===== src/rtl/mem_arbiter.sv =====
// Two-port round-robin arbiter in front of a single-ported memory with one-cycle read latency.
// Read responses are steered back to the port that issued them.
module mem_arbiter #(
  parameter int unsigned AW = 32,
  parameter int unsigned DW = 32
) (
  input  logic          clk,
  input  logic          rst,
  input  logic          req0,
  input  logic          req1,
  input  logic          we0,
  input  logic          we1,
  input  logic [AW-1:0] addr0,
  input  logic [AW-1:0] addr1,
  input  logic [DW-1:0] wdata0,
  input  logic [DW-1:0] wdata1,
  output logic          gnt0,
  output logic          gnt1,
  output logic          rvalid0,
  output logic          rvalid1,
  output logic [DW-1:0] rdata0,
  output logic [DW-1:0] rdata1,
  output logic          mem_en,
  output logic          mem_we,
  output logic [AW-1:0] mem_addr,
  output logic [DW-1:0] mem_wdata,
  input  logic [DW-1:0] mem_rdata
);

  logic          lp_q;
  logic          pend_valid_q;
  logic          pend_port_q;
  logic [DW-1:0] rdata0_q;
  logic [DW-1:0] rdata1_q;

  // Under contention the port that did not win last time gets the memory.
  always_comb begin
    gnt0 = 1'b0;
    gnt1 = 1'b0;
    if (!rst) begin
      if (req0 && req1) begin
        gnt0 = lp_q;
        gnt1 = ~lp_q;
      end else begin
        gnt0 = req0;
        gnt1 = req1;
      end
    end
  end

  always_comb begin
    mem_en    = gnt0 | gnt1;
    mem_we    = (gnt0 & we0) | (gnt1 & we1);
    mem_addr  = '0;
    mem_wdata = '0;
    if (gnt1) begin
      mem_addr  = addr1;
      mem_wdata = wdata1;
    end else if (gnt0) begin
      mem_addr  = addr0;
      mem_wdata = wdata0;
    end
  end

  // Masking with rst drops a response whose read was granted just before reset.
  always_comb begin
    rvalid0 = pend_valid_q & ~pend_port_q & ~rst;
    rvalid1 = pend_valid_q & pend_port_q & ~rst;
    rdata0  = rvalid0 ? mem_rdata : rdata0_q;
    rdata1  = rvalid1 ? mem_rdata : rdata1_q;
  end

  always_ff @(posedge clk) begin
    if (rst) begin
      lp_q         <= 1'b1;
      pend_valid_q <= 1'b0;
      pend_port_q  <= 1'b0;
      rdata0_q     <= '0;
      rdata1_q     <= '0;
    end else begin
      if (mem_en) begin
        lp_q <= gnt1;
      end
      pend_valid_q <= mem_en & ~mem_we;
      pend_port_q  <= gnt1;
      if (rvalid0) begin
        rdata0_q <= mem_rdata;
      end
      if (rvalid1) begin
        rdata1_q <= mem_rdata;
      end
    end
  end

endmodule


===== config.mk =====
export PLATFORM = ihp-sg13g2
export DESIGN_NAME = mem_arbiter
export DESIGN_NICKNAME = d
export VERILOG_FILES = /design/src/rtl/mem_arbiter.sv
export SDC_FILE = /design/constraint.sdc
export NUM_CORES = 1
export LEC_CHECK = 0
export BUFFER_PORTS_ARGS = -buffer_cell sg13g2_buf_2
export CELL_PAD_IN_SITES_DETAIL_PLACEMENT = 1
export CELL_PAD_IN_SITES_GLOBAL_PLACEMENT = 1
export CORE_MARGIN = 24
export CORE_UTILIZATION = 31
export DETAILED_ROUTE_END_ITERATION = 6
export HOLD_SLACK_MARGIN = 0.15
export PLACE_DENSITY = 0.78
export SLEW_MARGIN = 25
export SYNTH_ARGS = -nofsm -noshare
export SYNTH_HDL_FRONTEND = slang
export SYNTH_SLANG_ARGS = --single-unit

===== constraint.sdc =====
create_clock -name clk -period 0.8 [get_ports clk]
set_input_delay 0.04 -clock clk [delete_from_list [all_inputs] [get_ports clk]]
set_output_delay 0.04 -clock clk [all_outputs]
set_load 0.005 [all_outputs]

==> key figures, run 1 <==
STA
  • Fin. max-slew vios: 0
  • Worst Max-Slew Pin Slew: 0.223 ns
  • Period minus WS final: 1.25 ns
  • Worst slew margin: 0.911
  • Setup ws final: -0.454 ns
  • Final period util: 1.57
  • Setup-failing EPs final: ~200
  • Final hold vios: 0
  • Max-fanout violation count: 1
  • Setup Skew: 0.00364 ns
  • RSZ-0062 raised after global routing: true
  • Fmax: ~800 MHz

Cells and area
  • Non-filler cells, final: around 1100
  • Share of cells above drive strength 1: 0.437
  • Finished Cell Area: 15400 µm²
  • Diode count: 0
  • Fill cell count: 1948
  • Final core utilization: 0.550
  • P&R area growth vs syn: 74.1%
  • Final nets: 1269

Status
  • Status: finished, violations left
  • Failing checks: max-fanout violations, negative setup slack

Route
  • Antenna-violating nets left: 0
  • Vias per cell: 5.51
  • Number of remaining DRC errors: 0
  • Drt total wl: 37600 µm
  • Routed vias: between 6000 and 7000
  • First-pass DRT Iterations: 4
  • Routed wire per std cell: 33.8 µm
  • Violation count after the first detailed-route iteration: 334

Run
  • Max_cap viols: 0

Floorplan
  • Die area: between 40000 and 50000 µm²
  • IO Pins: 300
  • Row cnt: 44
  • Die X: 217 µm
  • Tap cell count: 0
  • CORE AREA: 28000 µm²
  • Initial Utilization: 0.316
  • Die Span Y: 217 µm

Critical path
  • Slowest stage delay, CP: around 0.18 ns
  • CP endpoint kind: output port
  • Worst setup SP type: flop
  • Worst-path fanout max: 7
  • CP arrival: 1.21 ns
  • Bufs and invs on worst path: 3
  • Crit path required time: 0.76 ns
  • CP top delay family: buffers and inverters
  • CP Cell Sequence: nor2b_2 > nor2b_2 > buf_2 > buf_8 > mux2_1 > buf_2
  • CP max-delay cell: dfrbpq_1
  • Worst setup path class: flop to output port

GRT
  • Largest net degree at the start of global routing: 17
  • Global-route wire length before repair: 53300 µm
  • Vias in the first global route: about 6700
  • Overall routing resource usage: 0.102
  • Grt total ovfl: 0
  • Initial antenna violation count: 0

Yosys
  • Synth cell types: 22
  • Mapped cell area: 8850 µm²
  • Ys flop type: dfrbpq_1
  • Yosys warning count: 1
  • Yosys top cell area share: 0.371
  • Top-count cell post-synth: nand2_1
  • List of most frequent post-synthesis cells: nand2_1, nand3_1, a21oi_1
  • Most area-hungry cell type in the Yosys netlist: dfrbpq_1
  • Post-synthesis register bit count: 67
  • Register area share after synthesis: 0.371
  • Top post-synthesis cells by area: dfrbpq_1, nand3_1, a21oi_1
  • Avg Cell Area, Syn: approximately 14 µm²
  • Mapped Cells: about 610

CTS
  • CTS Root Cell: buf_8
  • Worst-path clk slew: 0.03 ns
  • CTS Buf Count: 17
  • CTS tree: done
  • Clock latency on the worst-skew pair: a little under 0.3 ns
  • Sink Count: 67
  • H-tree levels: 4
  • Max Buffers Root-to-Sink: 2

Power and ir drop
  • Pwr Density: between 700 and 800 nW/µm²
  • Max IR drop VDD: 17.1 mV
  • Lkg Pwr: 820 nW

Placement
  • Input/output buffers: roughly 300
  • Area post-placement: 12500 µm²
  • Pre-CTS WS: -0.140 ns
  • Placed cell count: 1021
  • RD Place Congestion: ~0.68
  • Post-DP HPWL: 28300 µm

Hold path
  • Hold crit path type: input pin to flop
[state kept, by name, indices dropped and copies added (netlist names)]
register	flops
lp_q	1
pend_port_q	1
rdata0_q	32
rdata1_q	32
pend_valid_q	1
[kinds of logic (layout without fill, tap and decap cells)]
| kind of cell | count (synthesis) | count (layout) | share of synthesized area |
|---|---|---|---|
| simple gates | 279 | 279 | 0.260 |
| compound gates | 130 | 130 | 0.133 |
| buf+inv | 70 | 507 | 0.104 |
| flops | 67 | 67 | 0.371 |
| mux | 64 | 64 | 0.131 |
| other cells | 1 | 67 | 0.000820 |
[final cells by class]
cell class / count / area (µm²) / area share
inverter: 1 / 10.9 / 0.000707
clock inverter: 13 / 70.8 / 0.00460
clock buffer: 17 / 749 / 0.0487
multi-input combinational: 473 / 4980 / 0.323
timing repair buffer: 476 / 5820 / 0.378
sequential: 67 / 3290 / 0.213
tie: 67 / 486 / 0.0316
[through the flow]
stage	hold slack [ns]	total power [W]	TNS [ns]
3_5_place_dp	0.241	0.00633	-12.78
3_3_place_gp	0.234	0.00630	-9.66
6_report	0.181	0.0111	-52.76
4_1_cts	0.131	0.0111	-52.99
2_1_floorplan	0.142	0.00543	0
5_1_grt	0.210	0.0115	-69.53
[where the power goes]
part,switching [W],total (W),internal (W)
Clock,0.00128,0.00432,0.00304
Combinational,0.000929,0.00209,0.00116
Sequential,0.0000430,0.00471,0.00467
[per-layer routing]
layer   up-vias  routed length, µm  track usage
Metal3      133              18200        0.175
Metal5        -                 55            0
Metal4        2                997     0.000741
Metal2     2894              18400        0.239
Metal1     3108                  -            -
[cells in the final DEF, fill, tap and decap left out, types with 2 or more instances in the layout]
cell           netlist  routed
buf_2               25     317
nand3_1            131     131
nand2_1            132      97
a21oi_1            129      93
tiehi                1      67
dfrbpq_1            67      65
mux2_1              64      64
buf_1               20      51
buf_8               11      43
dlygate4sd3_1        0      37
nand2_2              1      36
a21oi_2              0      36
buf_16               3      34
inv_1                1      13
buf_4               10      11
nor2_1               6       4
nor2b_2              2       3
nor2_2               0       2
nand2b_2             1       2
dfrbpq_2             0       2
[worst reg2reg max path, stage delays in order, from the launching register on]
cell and delay (ns):
dfrbpq_1 0.18, buf_1 0.11, and2_1 0.19, buf_4 0.17
nand2_1 0.08, a21oi_1 0.08
[final timing paths]
check,from,end,slack (ns),depth (start not counted)
hold / removal,req1,pend_valid_q,0.18,5
setup reg to reg,pend_valid_q,rdata1_q[17],-0.15,5
hold reg to reg,rdata1_q[21],rdata1_q[21],0.30,2
setup / recovery,pend_valid_q,rdata0[6],-0.45,6
[repair_timing]
action,CTS,global route
endpoints found under the hold margin,67,0
pin swaps,162,16
setup buffers,25,8
gates resized for setup,141,31
hold buffers,37,0
endpoints found under the setup margin,196,199
Power figures use the tool's default switching activity.
==> inputs of run 2 (changes only) <==
ABC_CLOCK_PERIOD_IN_PS = 800   (was unset)
CTS_BUF_LIST = sg13g2_buf_16   (was unset)
PLACE_DENSITY = 0.81   (was 0.78)
==> run 2 against run 1 <==
Compared with the run above: the flow still finishes with violations (max-fanout violations, negative setup slack); wire length is 2.2% higher; final cell count grew 0.99%; final area grew 5.0%; sequential cell count did not move; highest routed layer is now Metal4.
==> key figures, run 2 (synthesis gave the netlist of run 1 again) <==
Critical path
  • Crit path required time: 0.76 ns
  • Worst-path fanout max: 8
  • CP arrival: 1.15 ns
  • CP endpoint kind: output port
  • Slowest stage delay, CP: 0.18 ns
  • CP max-delay cell: dfrbpq_1
  • FF-to-FF setup slack: -0.13 ns
  • Most used cell, CP: nor2b_2
  • Worst setup path class: flop to output port
  • Worst setup SP type: flop
  • CP Cell Sequence: nor2b_2 > nor2b_2 > buf_8 > buf_16 > mux2_1 > buf_2

Status
  • Failing checks: max-fanout violations, negative setup slack
  • Status: finished, violations left

GRT
  • Global-route wire length before repair: 54800 µm
  • Overall routing resource usage: 0.105
  • Vias in the first global route: 6763
  • Largest net degree at the start of global routing: 17
  • Grt total ovfl: 0
  • Initial antenna violation count: 0

Cells and area
  • Final core utilization: 0.577
  • Most frequent cells in the layout: buf_2, nand3_1, a21oi_1, nand2_1, tiehi
  • Share of cells above drive strength 1: 0.474
  • Top flop regs: rdata0_q x32, rdata1_q x32
  • Diode count: 0
  • Final nets: approximately 1300
  • Most common cell after layout, fill and taps aside: buf_2
  • P&R area growth vs syn: 82.7%

Floorplan
  • Die area: 47100 µm²
  • Tap cell count: 0
  • Die Span Y: around 220 µm
  • Row cnt: between 40 and 50
  • Initial Utilization: 0.316
  • CORE AREA: 28000 µm²
  • IO Pins: 300
  • Die X: 217 µm

Route
  • Drt total wl: between 30000 and 40000 µm
  • Violation count after the first detailed-route iteration: roughly 250
  • Number of remaining DRC errors: 0
  • Routed vias: just over 6000
  • Vias per cell: 5.49
  • First-pass DRT Iterations: 4
  • Antenna-violating nets left: 0
  • Routed wire per std cell: 34.2 µm

Placement
  • Input/output buffers: 299
  • Pre-CTS WS: -0.254 ns
  • RD Place Congestion: 0.648
  • Post-DP HPWL: 28200 µm

STA
  • Period minus WS final: 1.19 ns
  • Setup ws final: -0.388 ns
  • Final period util: 1.48
  • Max-fanout violation count: 1
  • Setup Skew: 0.00983 ns
  • RSZ-0062 raised after global routing: true
  • Fmax: 842 MHz
  • Worst slew margin: 0.910
  • Hold Slack: 0.179 ns
  • Fin. max-slew vios: 0
  • Final setup TNS: -44.50 ns
  • Final hold vios: 0
  • Setup-failing EPs final: ~200
  • Worst Max-Slew Pin Slew: between 0.2 and 0.25 ns

CTS
  • CTS Buf Count: 17
  • Sink Count: 67
  • Worst-path clk slew: 0.02 ns
  • Max Buffers Root-to-Sink: 2
  • H-tree levels: 4
  • CTS tree: done
  • CTS Root Cell: buf_16
  • Clock latency on the worst-skew pair: 0.22 ns

Power and ir drop
  • Pwr Density: 703 nW/µm²
  • Max IR drop VDD: around 27 mV
  • Lkg Pwr: 790 nW

Hold path
  • Hold crit path type: input pin to flop

Run
  • Max_cap viols: 0
-- run 2: path summary, 6_finish.rpt --
| kind | start | end | cells after the start |
|---|---|---|---|
| worst min-delay path | req1 | pend_valid_q | 4 |
| worst max-delay path | pend_valid_q | rdata0[27] | 6 |
| worst min register to register | rdata1_q[7] | rdata1_q[7] | 2 |
| worst max register to register | pend_valid_q | rdata1_q[12] | 7 |
-- run 2: worst max-delay path, delay by kind of cell (launching register included) --
kind / cells / cell delay [ns]
flip-flops: 1 / 0.18
AND/OR/NAND/NOR: 2 / 0.26
multiplexers: 1 / 0.18
buffers and inverters: 3 / 0.32
-- run 2: timing repair --
| action | CTS | global route |
|---|---|---|
| pin swaps | 152 | 43 |
| setup endpoints to repair | 199 | 199 |
| hold endpoints to repair | 66 | 0 |
| resized for setup | 159 | 48 |
| hold buffers | 35 | 0 |
| setup buffers | 20 | 16 |
-- run 2: where the power goes --
| group | internal, W | total, W | switching, W |
|---|---|---|---|
| logic | 0.00127 | 0.00224 | 0.000968 |
| registers | 0.00467 | 0.00472 | 0.0000465 |
| clock network | 0.00311 | 0.00440 | 0.00130 |
-- run 2: area by class of cell --
type	count	area, µm²
tie cells	67	486
repair buffers	487	6460
flip-flops and latches	67	3290
fillers	1871	11900
clock inverters	13	70.8
clock buffers	17	771
inverters	1	5.44
multi-input cells	473	5090
-- run 2: stage by stage --
stage | instances | total power, W | instance area, µm²
CTS | 1116 | 0.0113 | 15900
global placement | 1031 | 0.00639 | 13000
detailed placement | 1032 | 0.00643 | 13000
floorplan | 677 | 0.00543 | 9330
global route | 1125 | 0.0117 | 16200
finish | 1125 | 0.0114 | 16200
-- run 2: metal layers --
layer   part of all wire  vias to the layer above  wire length, µm  GRT usage
Metal1                 -                     3138                -          -
Metal2              0.52                     2936            19900      0.253
Metal3              0.47                       98            18000      0.174
Metal4             0.015                        0              560          0
Metal5                 0                        -                0          0
